==> src/rtl/apb_reg_slave_if.sv <==
// APB3 bus bundle between a requester and the apb_reg_slave completer.
//   paddr/pwrite/psel/penable/pwdata : requester -> completer
//   prdata/pready/pslverr            : completer -> requester
interface apb_reg_slave_if #(
  parameter int ADDR_W = 32,
  parameter int DATA_W = 32
);
  logic [ADDR_W-1:0] paddr;
  logic              pwrite;
  logic              psel;
  logic              penable;
  logic [DATA_W-1:0] pwdata;
  logic [DATA_W-1:0] prdata;
  logic              pready;
  logic              pslverr;

  modport master (
    output paddr, pwrite, psel, penable, pwdata,
    input  prdata, pready, pslverr
  );

  modport slave (
    input  paddr, pwrite, psel, penable, pwdata,
    output prdata, pready, pslverr
  );
endinterface

==> src/rtl/apb_reg_slave.sv <==
// APB3 completer register bank.
//   apb_pclk   : clock
//   apb_preset : synchronous active-high reset
//   apb        : APB bus (slave modport): paddr, pwrite, psel, penable, pwdata
//                in; prdata, pready, pslverr out
//   ctrl_out   : current CTRL register value
// Map (offset from BASE_ADDR): 0x00 ID (RO), 0x04 CTRL (RW, [3:0] = wait
// states), 0x08 TXN_CNT (RO), 0x0C.. scratch (RW).
module apb_reg_slave #(
  parameter int                         APB_ADDR_WIDTH = 32,
  parameter int                         APB_DATA_WIDTH = 32,
  parameter int                         NUM_REGS       = 8,
  parameter logic [APB_ADDR_WIDTH-1:0]  BASE_ADDR      = 32'h1000_0000,
  parameter logic [APB_DATA_WIDTH-1:0]  ID_VALUE       = 32'hA0B0_0001
) (
  input  logic                      apb_pclk,
  input  logic                      apb_preset,
  apb_reg_slave_if.slave            apb,
  output logic [APB_DATA_WIDTH-1:0] ctrl_out
);

  localparam int                        IDX_W = $clog2(NUM_REGS);
  localparam logic [APB_ADDR_WIDTH-1:0] SPAN  = APB_ADDR_WIDTH'(4 * NUM_REGS);

  typedef enum logic {IDLE = 1'b0, ACCESS = 1'b1} state_t;

  state_t                    state_q, state_d;
  logic [IDX_W-1:0]          idx_q;
  logic                      write_q;
  logic [APB_DATA_WIDTH-1:0] wdata_q;
  logic                      err_q;
  logic [3:0]                wcnt_q;

  logic [APB_DATA_WIDTH-1:0] ctrl_q;
  logic [APB_DATA_WIDTH-1:0] txn_q;
  logic [APB_DATA_WIDTH-1:0] scratch_q [NUM_REGS-3];

  logic [APB_ADDR_WIDTH-1:0] offset;
  logic [IDX_W-1:0]          idx;
  logic                      dec_err;
  logic                      setup;
  logic                      complete;
  logic [APB_DATA_WIDTH-1:0] rsel;

  // Address decode on the live bus; only sampled on the setup cycle.
  always_comb begin
    offset  = apb.paddr - BASE_ADDR;
    idx     = offset[IDX_W+1:2];
    dec_err = (apb.paddr[1:0] != 2'b00) ||
              (apb.paddr < BASE_ADDR)   ||
              (offset >= SPAN)          ||
              (apb.pwrite && (idx == IDX_W'(0) || idx == IDX_W'(2)));
  end

  assign setup = (state_q == IDLE) && apb.psel && !apb.penable;

  // State register plus the per-transfer latches.
  always_ff @(posedge apb_pclk) begin
    if (apb_preset) begin
      state_q <= IDLE;
      wcnt_q  <= '0;
      err_q   <= 1'b0;
      write_q <= 1'b0;
    end else begin
      state_q <= state_d;
      if (setup) begin
        idx_q   <= idx;
        write_q <= apb.pwrite;
        wdata_q <= apb.pwdata;
        err_q   <= dec_err;
        // Wait count is taken from CTRL as it stands at setup, so a CTRL
        // write only affects transfers that start after it commits.
        wcnt_q  <= ctrl_q[3:0];
      end else if (state_q == ACCESS && apb.psel && wcnt_q != 4'd0) begin
        wcnt_q  <= wcnt_q - 4'd1;
      end
    end
  end

  // Next-state logic. psel dropping during ACCESS aborts without commit;
  // psel+penable seen in IDLE without a setup phase is ignored.
  always_comb begin
    state_d = state_q;
    case (state_q)
      IDLE:    if (apb.psel && !apb.penable) state_d = ACCESS;
      ACCESS:  if (!apb.psel || wcnt_q == 4'd0) state_d = IDLE;
      default: state_d = IDLE;
    endcase
  end

  // Output logic: completion is purely a function of registered state and psel.
  always_comb begin
    complete = (state_q == ACCESS) && apb.psel && (wcnt_q == 4'd0);
    rsel     = '0;
    case (idx_q)
      IDX_W'(0): rsel = ID_VALUE;
      IDX_W'(1): rsel = ctrl_q;
      IDX_W'(2): rsel = txn_q;
      default: begin
        for (int i = 3; i < NUM_REGS; i++)
          if (idx_q == IDX_W'(i)) rsel = scratch_q[i-3];
      end
    endcase
  end

  assign apb.pready  = complete;
  assign apb.pslverr = complete && err_q;
  assign apb.prdata  = (complete && !err_q) ? rsel : '0;
  assign ctrl_out    = ctrl_q;

  // Register bank. Writes and the transfer counter move only on an
  // error-free completion edge, using the latched address and data.
  always_ff @(posedge apb_pclk) begin
    if (apb_preset) begin
      ctrl_q <= '0;
      txn_q  <= '0;
      for (int i = 0; i < NUM_REGS - 3; i++) scratch_q[i] <= '0;
    end else if (complete && !err_q) begin
      txn_q <= txn_q + 1'b1;
      if (write_q) begin
        if (idx_q == IDX_W'(1)) ctrl_q <= wdata_q;
        for (int i = 3; i < NUM_REGS; i++)
          if (idx_q == IDX_W'(i)) scratch_q[i-3] <= wdata_q;
      end
    end
  end

endmodule
==> src/flat_wrapper.sv <==
// flat-port wrapper written by rule: the top's interface ports become plain ports
module apb_reg_slave_flat 
#(
  parameter int                         APB_ADDR_WIDTH = 32,
  parameter int                         APB_DATA_WIDTH = 32,
  parameter int                         NUM_REGS       = 8,
  parameter logic [APB_ADDR_WIDTH-1:0]  BASE_ADDR      = 32'h1000_0000,
  parameter logic [APB_DATA_WIDTH-1:0]  ID_VALUE       = 32'hA0B0_0001
)
  (apb_pclk, apb_preset, ctrl_out, apb_paddr, apb_pwrite, apb_psel, apb_penable, apb_pwdata, apb_prdata, apb_pready, apb_pslverr);
  apb_reg_slave_if apb_i ();
  input  logic apb_pclk;
  input  logic apb_preset;
  output logic [APB_DATA_WIDTH-1:0] ctrl_out;
  input wire logic [$bits(apb_i.paddr)-1:0] apb_paddr;
  input wire logic [$bits(apb_i.pwrite)-1:0] apb_pwrite;
  input wire logic [$bits(apb_i.psel)-1:0] apb_psel;
  input wire logic [$bits(apb_i.penable)-1:0] apb_penable;
  input wire logic [$bits(apb_i.pwdata)-1:0] apb_pwdata;
  output wire logic [$bits(apb_i.prdata)-1:0] apb_prdata;
  output wire logic [$bits(apb_i.pready)-1:0] apb_pready;
  output wire logic [$bits(apb_i.pslverr)-1:0] apb_pslverr;
  assign apb_i.paddr = apb_paddr;
  assign apb_i.pwrite = apb_pwrite;
  assign apb_i.psel = apb_psel;
  assign apb_i.penable = apb_penable;
  assign apb_i.pwdata = apb_pwdata;
  assign apb_prdata = apb_i.prdata;
  assign apb_pready = apb_i.pready;
  assign apb_pslverr = apb_i.pslverr;
  apb_reg_slave #(.APB_ADDR_WIDTH(APB_ADDR_WIDTH), .APB_DATA_WIDTH(APB_DATA_WIDTH), .NUM_REGS(NUM_REGS), .BASE_ADDR(BASE_ADDR), .ID_VALUE(ID_VALUE)) u_core (.apb_pclk(apb_pclk), .apb_preset(apb_preset), .apb(apb_i), .ctrl_out(ctrl_out));
endmodule
==> config.mk <==
export PLATFORM = ihp-sg13g2
export DESIGN_NAME = apb_reg_slave_flat
export DESIGN_NICKNAME = d
export VERILOG_FILES = /design/src/rtl/apb_reg_slave_if.sv /design/src/rtl/apb_reg_slave.sv /design/src/flat_wrapper.sv
export SDC_FILE = /design/constraint.sdc
export NUM_CORES = 1
export LEC_CHECK = 0
export ABC_AREA = 1
export BUFFER_PORTS_ARGS = -buffer_cell sg13g2_buf_4
export CAP_MARGIN = 10
export CORE_MARGIN = 20
export CORE_UTILIZATION = 45
export DETAILED_ROUTE_END_ITERATION = 12
export PLACE_DENSITY = 0.68
export SYNTH_ARGS = -nofsm -noshare
export SYNTH_HDL_FRONTEND = slang
export SYNTH_SLANG_ARGS = --single-unit
==> constraint.sdc <==
create_clock -name apb_pclk -period 1.9 [get_ports apb_pclk]
set_clock_uncertainty 0.15 [all_clocks]
set_input_delay 0.095 -clock apb_pclk [delete_from_list [all_inputs] [get_ports apb_pclk]]
set_output_delay 0.095 -clock apb_pclk [all_outputs]
set_load 0.05 [all_outputs]
Word level (Yosys, flattened, before mapping)
Memory sizes are Yosys's and may differ from the RTL's. Index checks and enable logic that the tools add are counted.

Order comparisons: 2. Reduce and logical (&&, ||, !) cells: 25. Multiplexer cells: 44. Equal/unequal tests: 8. Bitwise logic cells: 7. Add/subtract/negate cells: 3.

Operators by type and width (number): 32-bit 2-to-1 mux (11); 32-bit one-hot mux with 3 select lines (1); 32-bit by 1-bit adder with 32-bit output (second input constant) (1); 32-bit by 6-bit greater-or-equal comparator with 1-bit output (second input constant) (1); 32-bit by 29-bit < comparator with 1-bit output (second input constant) (1); 32-bit by 29-bit subtractor with 32-bit output (second input constant) (1); 1-bit 2-to-1 mux (29); 3-bit == test (second input constant) (4); 3-bit by 2-bit == test with 1-bit output (second input constant) (3); 1-bit logical AND (9); 4-bit 2-to-1 mux (2); 3-bit logical NOT (2); 1-bit logical OR (5); 1-bit OR (5); 4-bit logical NOT (1); 2-bit nonzero test (2); 4-bit nonzero test (1); 4-bit by 1-bit subtractor with 4-bit output (second input constant) (1); 3-bit by 1-bit == test with 1-bit output (second input constant) (1); 1-bit logical NOT (3); 3-bit AND reduction (1); 1-bit inverter (2); 1-bit one-hot mux with 2 select lines (1); 2-bit AND reduction (1).

Bits in registers: 106. Bits in writable memories: 160. Logic and storage cells: 98. Memories: 1. Input port bits: 69.

Memories: u_core.scratch_q (words 5, bits a word 32, rd ports 5, clocked after memory_dff 0, write ports 5, RTL line apb_reg_slave.sv:36) `logic [APB_DATA_WIDTH-1:0] scratch_q [NUM_REGS-3];`.

Logic depth before layout (Yosys ltp)
Gate-level depths: netlist (run 1).

Word-level depth: 8. Gate-level depth with buffers: 14. Depth with buffers taken out: 13.

Worst setup path after synthesis (run 1)
No wires, ideal clock.

Path kind: register -> register. From: reg u_core.wcnt_q[0]. To: reg u_core.txn_q[31]. Setup slack: 0.144 ns. Stages on the path, launching flop included: 13. Clock period less this slack: 1.756 ns. Arrival: 1.487 ns. Cell sequence: dfrbpq_1 nor3_2 nand2b_2 nor3_2 buf_8 nand4_1 nor3_2 nand4_1 nor3_2 nand2_2 nor2b_2 nor2_2 nor2_2.

Cells in the longest elaborated chain, start to end: 3.

RTL lines: start, declared (RTL line apb_reg_slave.sv:32) `logic [3:0] wcnt_q;`; start signal, assigned (RTL line apb_reg_slave.sv:73) `wcnt_q <= ctrl_q[3:0];`; start signal, assigned (RTL line apb_reg_slave.sv:75) `wcnt_q <= wcnt_q - 4'd1;`; 4-bit logical NOT (RTL line apb_reg_slave.sv:93) `complete = (state_q == ACCESS) && apb.psel && (wcnt_q == 4'd0);`; 1-bit logical AND (RTL line apb_reg_slave.sv:93); 1-bit logical AND (RTL line apb_reg_slave.sv:118) `end else if (complete && !err_q) begin`; end signal, assigned (RTL line apb_reg_slave.sv:119) `txn_q <= txn_q + 1'b1;`; end, declared (RTL line apb_reg_slave.sv:35) `logic [APB_DATA_WIDTH-1:0] txn_q;`.

No other way between the ends. A chain may end at the register's enable or synchronous reset.

Worst setup path in the final report (run 1)
From: reg u_core.txn_q[17]. To: reg u_core.txn_q[31].

Cells in the longest elaborated chain, start to end: 1.

RTL lines (RTL line): 32-bit by 1-bit adder with 32-bit output (apb_reg_slave.sv:119).

No other way between the ends.

==> summary by stage, run 1 <==
Status
The run finished with clean final reports.

Floorplan
The core region is 47600 sq um. The die is 261 um wide. The flow inserted 0 tap cells.

The height of the die is 261 um. The starting density of the core is 46.4%. The overall die area is 68300 sq um.

The floorplan row count is 57. 135 I/O pins were placed.

Worst setup path
The path depth of the worst reg2reg path is 12. The worst register-to-register path begins at u_core.txn_q[17]. For this design, the slowest cell found on the critical path is dfrbpq_1.

The signal on the critical path passes through nand2_2 > nor2_2 > nand2_1 > nor3_2 > nand4_1 > nor3_2 > nand4_1 > nor3_2 > nand2_2 > nor2b_2 > nor2_2 > nor2_2. The worst setup path endpoint is u_core.txn_q[31]. On the worst path, the slowest cell contributes a delay of 0.24 ns.

In this run the register-to-register setup slack is 0.08 ns. The critical path is of the flop to flop type. The required arrival time at the worst endpoint is 1.94 ns. The worst register-to-register path ends at u_core.txn_q[31]. Data arrives at the worst endpoint at 1.86 ns. The maximum fanout count along the critical path is 5. The launch point of the worst path is u_core.txn_q[17]. STA classifies the critical path startpoint as a flop.

STA classifies the critical path endpoint as a flop.

Synth
For this run, the number of Yosys warnings is 1. Synthesis inferred 266 register bits. The count of mapped cells out of synthesis is 1276.

The sequential element share of the synthesized area is 59.1%. The distinct cell type count of the synthesized netlist is 34. The mapped netlist covers 22100 sq um. The synthesized design devotes to its leading area cell type 59.1% of total area. By area the synthesized netlist is led by dfrbpq_1 59%, o21ai_1 7.2%, nand2_1 7.2%. After synthesis, the mean cell area works out to 17.3 sq um. The post-synthesis cell type with the largest combined area is dfrbpq_1.

Route
The detailed-route via count is 10400. The wire length the detailed router placed on Metal2 is 25600 um. For this run, the detailed router's first-pass iteration total came to 4.

The number of routed nets with antenna violations is 0. The detailed router finished its first iteration with 659 violations. The detailed-routed wire length on Metal3 is 21900 um. Summed over all layers, the routed wires come to 48800 um. The routed length per instance is 26.2 um. In the routed design, unresolved DRC markers number 0. The routed design uses 1270 um of Metal4 wire. The via count normalized by instance count is 5.61.

Cells and area
The net total in the final layout is 1923. The number of antenna diodes in the final layout is 0. The layout overhead on the synthesized area is 36.1%. The utilization after layout is 63.1%. Leaving out fill and tap cells, the most frequent cells in the layout are 266 x tiehi, 253 x dfrbpq_1, 202 x nand2_1, 175 x o21ai_1, 149 x buf_4.

In the final layout, the share of cells above drive strength 1 is 17.6%. The most common cell after layout, fill and taps aside is tiehi. The count of fill cells added during filler insertion is 2359.

Power
The power density relative to cell area is 467 nW/um^2. The static leakage is 1310 nW. The worst-case IR drop observed on VDD is 12100 uV. In this run, the clock network consumes 36.9% of the power.

In this run, the combinational gates consume 6.2% of the power. The switching power summed over all nets is 2.32 mW. The portion of total power attributed to sequential cells is 56.8%. The switching power as a share of total power is 16.6%. The internal portion of total power is 11.7 mW.

STA
The final-report setup violation count is 0. The maximum operating frequency is 0.549 GHz. The minimum clock period is 1.82 ns. The count of pins over their slew limit is 0. The ratio of final minimum period to clock period is 95.8%. Across all hold checks on the routed design, the worst slack comes to 0.0302 ns.

Setup repair after global routing could not meet its margin everywhere. The worst slew margin relative to its limit is 84.1%. The number of hold violations in the final report was 0. The number of max-fanout violations in the final report is 0. The slew of the pin with the lowest slew margin is 0.399 ns.

GRT
Global routing finished with a remaining overflow of 0. The global-route usage over all layers is 9.28%. The number of antenna violations at the first check in global routing is 0. The global-route wire length before repair is 75100 um. The via count of the first global-routing pass is 10800.

The pin count of the biggest net entering global routing is 9.

Placement
At the end of routability-driven placement, the weighted congestion stood at 0.529. Buffers placed on the I/O ports in this run total 134. The half-perimeter wire length after detailed placement is 37600 um.

Clocking
After clock tree synthesis, the clock-pin slew on the worst setup and hold paths is 0.03 ns. The clock tree from TritonCTS is done. The worst-skew pair later-pin latency is 0.31 ns. The longest clock path from root to sink contains 3 buffers.

In this run the clock root is driven by a buf_8. Clock tree synthesis inserted a total of 43 buffers. The number of levels in the clock H-tree is 3.

The tree built by TritonCTS fans out to 266 sinks.

Flow run
The number of maximum-capacitance constraint violations is 0.

Worst hold path
The tightest min-delay check is of the input port to flop type.
==> power by group through the flow <==
stage,logic [mW],registers (mW),clock network (mW)
2_1_floorplan,0.420,7.95,0
3_3_place_gp,0.744,8.00,0
3_5_place_dp,0.753,8.01,0
4_1_cts,0.833,7.95,5.20
5_1_grt,0.958,7.98,5.41
6_report,0.874,7.96,5.17
==> what timing repair did <==
action / 4_1_cts / 5_1_grt
pin swaps: 2 / 14
setup endpoints to repair: 40 / 185
resized for setup: 39 / 77
endpoints found under the hold margin: 43 / 0
hold buffers: 46 / 0
setup buffers: 1 / 14
==> cells by family after synthesis <==
kind of cell           share of synthesized area [%]
multiplexers                                    3.29
flip-flops                                      59.1
AND/OR/NAND/NOR                                 15.7
AO/OA/AOI/OAI                                   16.4
buffers and inverters                           5.21
XOR/XNOR                                       0.263
other                                         0.0329
==> synth_stat cells <==
library cell and count:
buf_8 3, buf_4 2, inv_4 1, buf_2 5, nor3_2 5, and4_1 2
or2_1 1, nand2b_1 2, and2_1 18, xnor2_1 4, buf_1 79, dfrbpq_1 266
tiehi 1, o21ai_1 175, nor2b_2 1, nand2_2 5, nor4_2 1, nor3_1 28
a22oi_1 54, inv_1 77, nand3b_1 1, a221oi_1 29, nor2_1 93, nand4_1 16
nand3_1 11, nand2_1 218, mux2_1 40, and3_1 4, nor4_1 7, a21o_1 1
nand2b_2 1, a21oi_1 111, nor2_2 4, nor2b_1 10
==> sequential cells by signal (all words and copies together) (netlist names) <==
register and cells:
u_core.ctrl_out 32, u_core.err_q 1, u_core.idx_q 3, u_core.scratch_q 160, u_core.state_q 1, u_core.txn_q 32
u_core.wcnt_q 4, u_core.wdata_q 32, u_core.write_q 1
==> layer usage <==
metal | track usage (%) | share of wire (%)
Metal5 | 0 | 0.0082
Metal4 | 0 | 2.6
Metal3 | 15.1 | 45
Metal2 | 22.8 | 52
==> metrics by stage <==
stage | setup TNS [ns] | setup WS [ns] | total power, mW | cells | cell area (sq um)
finish | 0 | 0.0789 | 14.0 | 1859 | 30000
CTS | -0.0713 | -0.0497 | 14.0 | 1845 | 29600
global route | -0.129 | -0.0490 | 14.4 | 1859 | 30000
global placement | 0 | 0.0122 | 8.75 | 1748 | 26600
floorplan | 0 | 0.144 | 8.37 | 1541 | 24000
detailed placement | -0.0210 | -0.0200 | 8.76 | 1748 | 26600
==> worst min-delay path by stage <==
| stage | from | depth (start not counted) | slack [ns] | end |
|---|---|---|---|---|
| after floorplan | apb_paddr[3] | 2 | 0.06 | u_core.idx_q[1] |
| after global placement | u_core.scratch_q[0][27] | 2 | 0.13 | u_core.scratch_q[0][27] |
| after detailed placement | apb_paddr[3] | 3 | 0.13 | u_core.idx_q[1] |
| after CTS | apb_preset | 3 | 0.01 | u_core.wcnt_q[1] |
| after global routing | apb_preset | 3 | 0.02 | u_core.state_q |
| final | apb_preset | 5 | 0.03 | u_core.scratch_q[0][16] |
==> cell type report <==
cell class / count / area [sq um] / area share, %
clock buffer: 50 / 2070 / 6.91
inverter: 78 / 435 / 1.45
multi-input combinational: 842 / 8050 / 26.8
sequential: 266 / 13100 / 43.5
tie: 266 / 1930 / 6.43
timing repair buffer: 357 / 4460 / 14.9
==> critical path: cells and delay by family (launching register included) <==
| kind | cells | cell delay (ns) |
|---|---|---|
| flops | 1 | 0.24 |
| simple gates | 12 | 1.33 |
Power figures use the tool's default switching activity.
==> run 2, diff against run 1 <==
- CORE_UTILIZATION: 45 -> 53
- PLACE_DENSITY: 0.68 -> 0.79
==> run 2 against run 1 <==
  * Maximum frequency fell by 3.1%
  * Via count grew 2.3%
  * Routed wire length up 0.85%
  * Setup slack got worse by 0.058 ns
  * Clock-buffer cell count unchanged
  * Critical path type unchanged
  * Largest power group unchanged
  * Highest routed layer is now Metal4
==> summary by stage, run 2 (synthesized netlist as in run 1, its figures left out) <==
Clocking
The clock sink count is 266 (unchanged). The buffer type at the clock tree root is buf_8. The clock tree from TritonCTS is done. The clock buffer count from CTS is 43 (unchanged).

The worst-skew pair later-pin latency is 0.30 ns (about the same). The number of levels in the clock H-tree is 3 (unchanged). The maximum buffer depth of the clock tree is 3 (unchanged).

The clock-pin slew of the registers on the worst-case setup and hold paths came to 0.03 ns (about the same).

Route
The total length of routed wires is 49200 um (+0.85%). The iteration-0 DRC count of the detailed router is 692 (+5.0%). The number of routed nets with antenna violations was 0 (unchanged).

The detailed-route via count is 10700 (+2.3%). The detailed-routing iteration count for the pre-antenna-repair pass was 4 (unchanged). The via count normalized by instance count came to 5.73 (+2.3%). The routed length per instance is 26.4 um (+0.79%). The post-route DRC violation count is 0 (unchanged).

Placement
The number of buffer cells added on primary ports is 134 (unchanged). The number of placed instances, taps included is 1740 (-0.46%). The placer congestion estimate was 0.507 (-4.3%). The half-perimeter wire length after detailed placement is 36300 um (-3.5%). The minimum setup slack after placement came to 0.00128 ns (+0.0213 ns).

Flow run
The number of maximum-capacitance constraint violations was 0 (unchanged).

Worst hold path
The number of instances on the worst hold path was 5 (unchanged). The class of the tightest hold or removal check is input port to flop.

STA
The number of max-fanout violations in the final report is 0 (unchanged). The count of pins over their slew limit is 0 (unchanged). The worst slew margin relative to its limit is 83.9% (-0.20 points). The slew of the pin with the lowest slew margin came to 0.404 ns (+0.00492 ns). The minimum clock period is 1.88 ns (+0.0582 ns). The number of hold violations in the final report was 0 (unchanged). The minimum hold slack was 0.0939 ns (+0.0638 ns). The maximum operating frequency is 0.532 GHz (-3.1%). The final-report setup violation count came to 0 (unchanged). Setup repair after global routing could not meet its margin everywhere. The ratio of final minimum period to clock period is 98.9% (+3.1 points).

The slack of the critical path is 0.0207 ns (-0.0582 ns).

GRT
The pin count of the biggest net entering global routing is 9 (unchanged). The global-route wire length before repair is 74800 um (-0.38%). The remaining global-route overflow came to 0 (unchanged). The global-route usage over all layers came to 10.8% (+1.5 points). The via count of the first global-routing pass is 10800 (-0.37%).

The number of antenna violations at the first check in global routing came to 0 (unchanged).

Cells and area
The top register by number of flip-flops is u_core.scratch_q. The net total in the final layout is 1924 (+0.052%). The layout overhead on the synthesized area is 35.0%. The count of fill cells added during filler insertion is 1720 (-27%).

The library cell used most frequently in the layout, excluding fill and tap cells, is tiehi. The utilization after layout came to 73.0% (+10 points). In the layout the commonest cells are 266 x tiehi, 249 x dfrbpq_1, 208 x nand2_1, 175 x o21ai_1, 148 x buf_4. The number of cells in the finished layout apart from fillers is 1860 (+0.054%). The number of diodes is 0 (unchanged). The fraction of final layout cells sized beyond drive strength 1 is 16.7% (-0.92 points). The flip-flop count of the largest register, all copies and words added is 160 (unchanged).

Power
The worst IR drop on VDD is 11000 uV (-9.2%). The static leakage is 920 nW (-30%). The power density relative to cell area is 469 nW/um^2 (+0.38%).

Worst setup path
The critical path endpoint category is a flop. The path depth of the worst reg2reg path is 12 (unchanged). The data arrival at the endpoint of the critical path is 1.91 ns (+0.05 ns).

The maximum fanout count along the critical path is 4 (-1). The type of the setup path with the least slack is flop to flop. The sort of element at the start of the critical path is a flop. The required arrival time at the worst endpoint came to 1.93 ns (about the same).

Floorplan
The placeable core area is 40800 sq um (-14%). The number of placed I/O pins is 135 (unchanged). The floorplan row count is 53 (-7.0%). The overall die area is 59500 sq um (-13%).

The die outline width is 244 um (-6.7%). The height of the die was 244 um (-6.7%). The number of tap cells inserted is 0 (unchanged). The starting density of the core is 54.1% (+7.7 points).

Status
The run finished with clean final reports.
-- run 2: changes by cell type in the layout (fill, tap and decap cells not counted), moves of 5 or more --
cell,previous run,this run
nor2_2,17,11
a21oi_2,11,6
nor2_1,80,86
buf_1,111,124
a21oi_1,100,105
nand2_2,21,15
buf_8,28,20
dlygate4sd3_1,46,41
nand2_1,202,208
-- run 2: layout make-up --
class / instances / area [sq um] / share of cell area [%]
clock buffers: 50 / 2070 / 6.96
inverters: 78 / 437 / 1.47
multi-input cells: 842 / 7990 / 26.8
repair buffers: 358 / 4290 / 14.4
flip-flops and latches: 266 / 13100 / 43.9
tie cells: 266 / 1930 / 6.48
-- run 2: power by group --
part | internal, mW | switching [mW]
sequential | 7.83 | 0.116
clock | 3.47 | 1.69
combinational | 0.359 | 0.488
total | 11.7 | 2.29
-- run 2: stage by stage --
stage / TNS [ns] / instance area, sq um / total power, mW
floorplan: 0 / 24000 / 8.37
global placement: 0 / 26500 / 8.71
global route: -0.310 / 29800 / 14.2
detailed placement: 0 / 26500 / 8.73
CTS: 0 / 29300 / 13.9
finish: 0 / 29800 / 14.0
-- run 2: critical path: stages (launching register included) --
cell      delay, ns
dfrbpq_2       0.20
inv_1          0.06
nor2_2         0.08
nand2_1        0.08
nor3_2         0.16
nand4_1        0.19
nor3_2         0.13
nand4_1        0.19
nor3_2         0.20
nand2_2        0.11
nor2b_2        0.10
nor2_2         0.07
nor2_2         0.05
-- run 2: routing by layer --
layer   wire, um  vias to the layer above  share of wire, %  track usage (%)
Metal5         0                        -                 0                0
Metal4      1960                        0               4.0            0.244
Metal3     21300                      319                43             16.7
Metal2     25900                     4847                53             27.2
Metal1         -                     5501                 -                -
-- run 2: repair_timing --
item / CTS / global route
hold buffers: 42 / 0
setup buffers: 2 / 27
setup endpoints to repair: 30 / 143
pin swaps: 2 / 22
gates resized for setup: 15 / 72
endpoints found under the hold margin: 46 / 0
-- run 2: worst paths after layout --
path                                         startpoint                      end  slack (ns)
worst min register to register  u_core.scratch_q[0][45]  u_core.scratch_q[0][45]        0.14
worst max-delay path                   u_core.txn_q[18]         u_core.txn_q[31]        0.02
worst max register to register         u_core.txn_q[18]         u_core.txn_q[31]        0.02
worst min-delay path                        apb_penable           u_core.state_q        0.09
==> run 3, diff against run 2 <==
- CORE_UTILIZATION: 53 -> 63
- PLACE_DENSITY: 0.79 -> 0.88
- clock period: 1.9 -> 2.39 ns (I/O delays scaled with it)
==> run 3 against run 2 <==
  * Total power fell by 21%
  * Critical endpoint is now u_core.txn_q[14]
  * Clock-buffer cell count did not move
  * Setup slack improved by 0.081 ns
  * Sequential share of layout area rose by 1.1 points
  * Sequential power fell by 21%
==> summary by stage, run 3 (synthesized netlist as in run 1, its figures left out) <==
Worst setup path
The worst setup path is captured at a flop. The data arrival at the endpoint of the critical path is 2.32 ns (+0.41 ns). The maximum fanout count along the critical path came to 8 (+4). The critical path is of the flop to flop type. The sort of element at the start of the critical path is a flop. The worst register-to-register path begins at u_core.wcnt_q[0].

The path depth of the worst reg2reg path is 12 (unchanged). In this run the worst setup path begins at u_core.wcnt_q[0]. The required arrival time at the worst endpoint was 2.42 ns (+0.49 ns).

Power
The static leakage was 547 nW (-41%). The part of the total power dissipated in combinational logic is 5.7% (-0.4 points). The portion of total power attributed to sequential cells is 57.3% (+0.3 points).

The portion of total power attributed to the clock network is 37.0% (about the same). The switching power as a share of total power is 16.4% (-0.040 points). The internal portion of total power was 9.23 mW (-21%). The worst IR drop on VDD is 6240 uV (-43%). The power density relative to cell area came to 380 nW/um^2 (-19%).

The switching power summed over all nets was 1.81 mW (-21%).

STA
The count of pins over their slew limit was 0 (unchanged). The final-report setup violation count came to 0 (unchanged). The minimum clock period is 2.29 ns (+0.409 ns).

The number of max-fanout violations in the final report was 0 (unchanged). The slack of the critical path came to 0.102 ns (+0.0809 ns). The number of hold violations in the final report is 0 (unchanged). The maximum operating frequency is 0.437 GHz (-18%).

The worst slew margin relative to its limit was 81.7% (-2.2 points). The ratio of final minimum period to clock period is 95.7% (-3.2 points). The sum of negative setup slack was 0 ns (unchanged).

The slew of the pin with the lowest slew margin is 0.460 ns (+0.0558 ns).

Route
The via count normalized by instance count was 6.18 (+7.8%). The post-route DRC violation count is 0 (unchanged). The total length of routed wires was 52100 um (+5.9%). The iteration-0 DRC count of the detailed router is 835 (+21%). The detailed-routing iteration count for the pre-antenna-repair pass is 5 (+1). The number of routed nets with antenna violations is 0 (unchanged). The detailed-route via count is 11200 (+4.7%).

The routed length per instance came to 28.8 um (+9.0%).

Floorplan
The overall die area is 51600 sq um (-13%). The die outline width was 227 um (-6.9%). The starting density of the core is 65.1% (+11 points). The number of placed I/O pins is 135 (unchanged). The floorplan row count came to 48 (-9.4%). The placeable core area is 33900 sq um (-17%). The height of the die is 227 um (-6.9%). The number of tap cells inserted is 0 (unchanged).

Clocking
The maximum buffer depth of the clock tree is 3 (unchanged). The clock sink count is 266 (unchanged). The number of levels in the clock H-tree is 3 (unchanged). The clock buffer count from CTS is 43 (unchanged). The worst-skew pair later-pin latency came to 0.30 ns (about the same).

The clock tree from TritonCTS is done. The buffer type at the clock tree root is buf_8. The clock-pin slew of the registers on the worst-case setup and hold paths was 0.03 ns (about the same).

Cells and area
The number of diodes is 0 (unchanged). The flip-flop count of the largest register, all copies and words added came to 160 (unchanged). The post-route standard cell area excluding fillers is 29000 sq um (-2.6%). The fraction of final layout cells sized beyond drive strength 1 is 12.6% (-4.1 points). The net total in the final layout was 1871 (-2.8%). The count of fill cells added during filler insertion is 1105 (-36%). The layout overhead on the synthesized area is 31.6%. The top register by number of flip-flops is u_core.scratch_q. Leaving out fill and tap cells, the most frequent cells in the layout are 266 x dfrbpq_1, 266 x tiehi, 218 x nand2_1, 175 x o21ai_1, 137 x buf_4.

GRT
The global-route usage over all layers is 13.1% (+2.3 points). In this run the most used layer during global routing was Metal2. The global-route wire length before repair was 78800 um (+5.3%). The number of antenna violations at the first check in global routing is 0 (unchanged). The fraction of Metal4 tracks used by global routing is 0.676% (+0.43 points). The pin count of the biggest net entering global routing was 9 (unchanged). The via count of the first global-routing pass came to 10900 (+1.4%). The global routing usage on Metal2 is 34.0% (+6.7 points). The routing usage on Metal3 came to 19.3% (+2.5 points). The remaining global-route overflow is 0 (unchanged).

Status
The run finished with clean final reports.

Worst hold path
The number of instances on the worst hold path is 5 (unchanged). The path class of the tightest hold or removal check is input port to flop. The source of the worst hold timing path is apb_psel.

Placement
The area of placed instances is 26200 sq um (-0.90%). The placer congestion estimate is 0.544 (+7.4%). The number of buffer cells added on primary ports was 134 (unchanged). The minimum setup slack after placement is 0.149 ns (+0.148 ns).

The half-perimeter wire length after detailed placement is 36900 um (+1.7%).

Flow run
The number of maximum-capacitance constraint violations is 0 (unchanged).
-- run 3: power groups by stage --
| stage | sequential [mW] | clock, mW | combinational (mW) |
|---|---|---|---|
| 2_1_floorplan | 6.32 | 0 | 0.334 |
| 3_3_place_gp | 6.36 | 0 | 0.541 |
| 3_5_place_dp | 6.36 | 0 | 0.555 |
| 4_1_cts | 6.32 | 4.08 | 0.604 |
| 5_1_grt | 6.33 | 4.25 | 0.684 |
| 6_report | 6.32 | 4.08 | 0.632 |
-- run 3: per-stage QoR --
stage / hold WS (ns) / total power, mW / std cells / utilization (%)
after global placement: 0.127 / 6.90 / 1713 / 77.4
after floorplan: 0.0836 / 6.66 / 1541 / -
after global routing: 0.0809 / 11.3 / 1807 / 85.6
final: 0.0654 / 11.0 / 1807 / 85.6
after detailed placement: 0.131 / 6.92 / 1714 / 77.5
after CTS: 0.0344 / 11.0 / 1805 / 85.6
-- run 3: repair_timing --
action | 4_1_cts | 5_1_grt
setup buffers | 0 | 2
hold endpoints to repair | 39 | 0
hold buffers | 41 | 0
setup endpoints to repair | 0 | 30
gates resized for setup | 0 | 4
-- run 3: worst max-delay path, stage by stage (launching register included) --
cell      delay [ns]
dfrbpq_1        0.21
nor3_2          0.14
nand2b_2        0.09
nor3_2          0.17
inv_4           0.05
buf_1           0.15
nor4_2          0.19
nand2_2         0.10
nor4_1          0.26
nand4_1         0.29
o21ai_1         0.19
nand2_1         0.11
nor2_1          0.06
-- run 3: area by class of cell --
cell class                 instances  area, sq um  share of cell area [%]
multi-input combinational        842         7870                    27.1
timing repair buffer             305         3670                    12.7
tie                              266         1930                    6.65
sequential                       266        13000                    44.9
inverter                          78          430                    1.48
clock buffer                      50         2070                    7.14
-- run 3: per-layer routing --
layer / up-vias / wire length [um]
Metal1: 5398 / -
Metal4: 25 / 4220
Metal3: 647 / 21800
Metal2: 5102 / 25900
Metal5: - / 177
-- run 3: worst paths after layout --
path | to | slack [ns]
max | u_core.txn_q[14] | 0.10
min | u_core.state_q | 0.07
max reg2reg | u_core.txn_q[14] | 0.10
min reg2reg | u_core.scratch_q[0][112] | 0.14
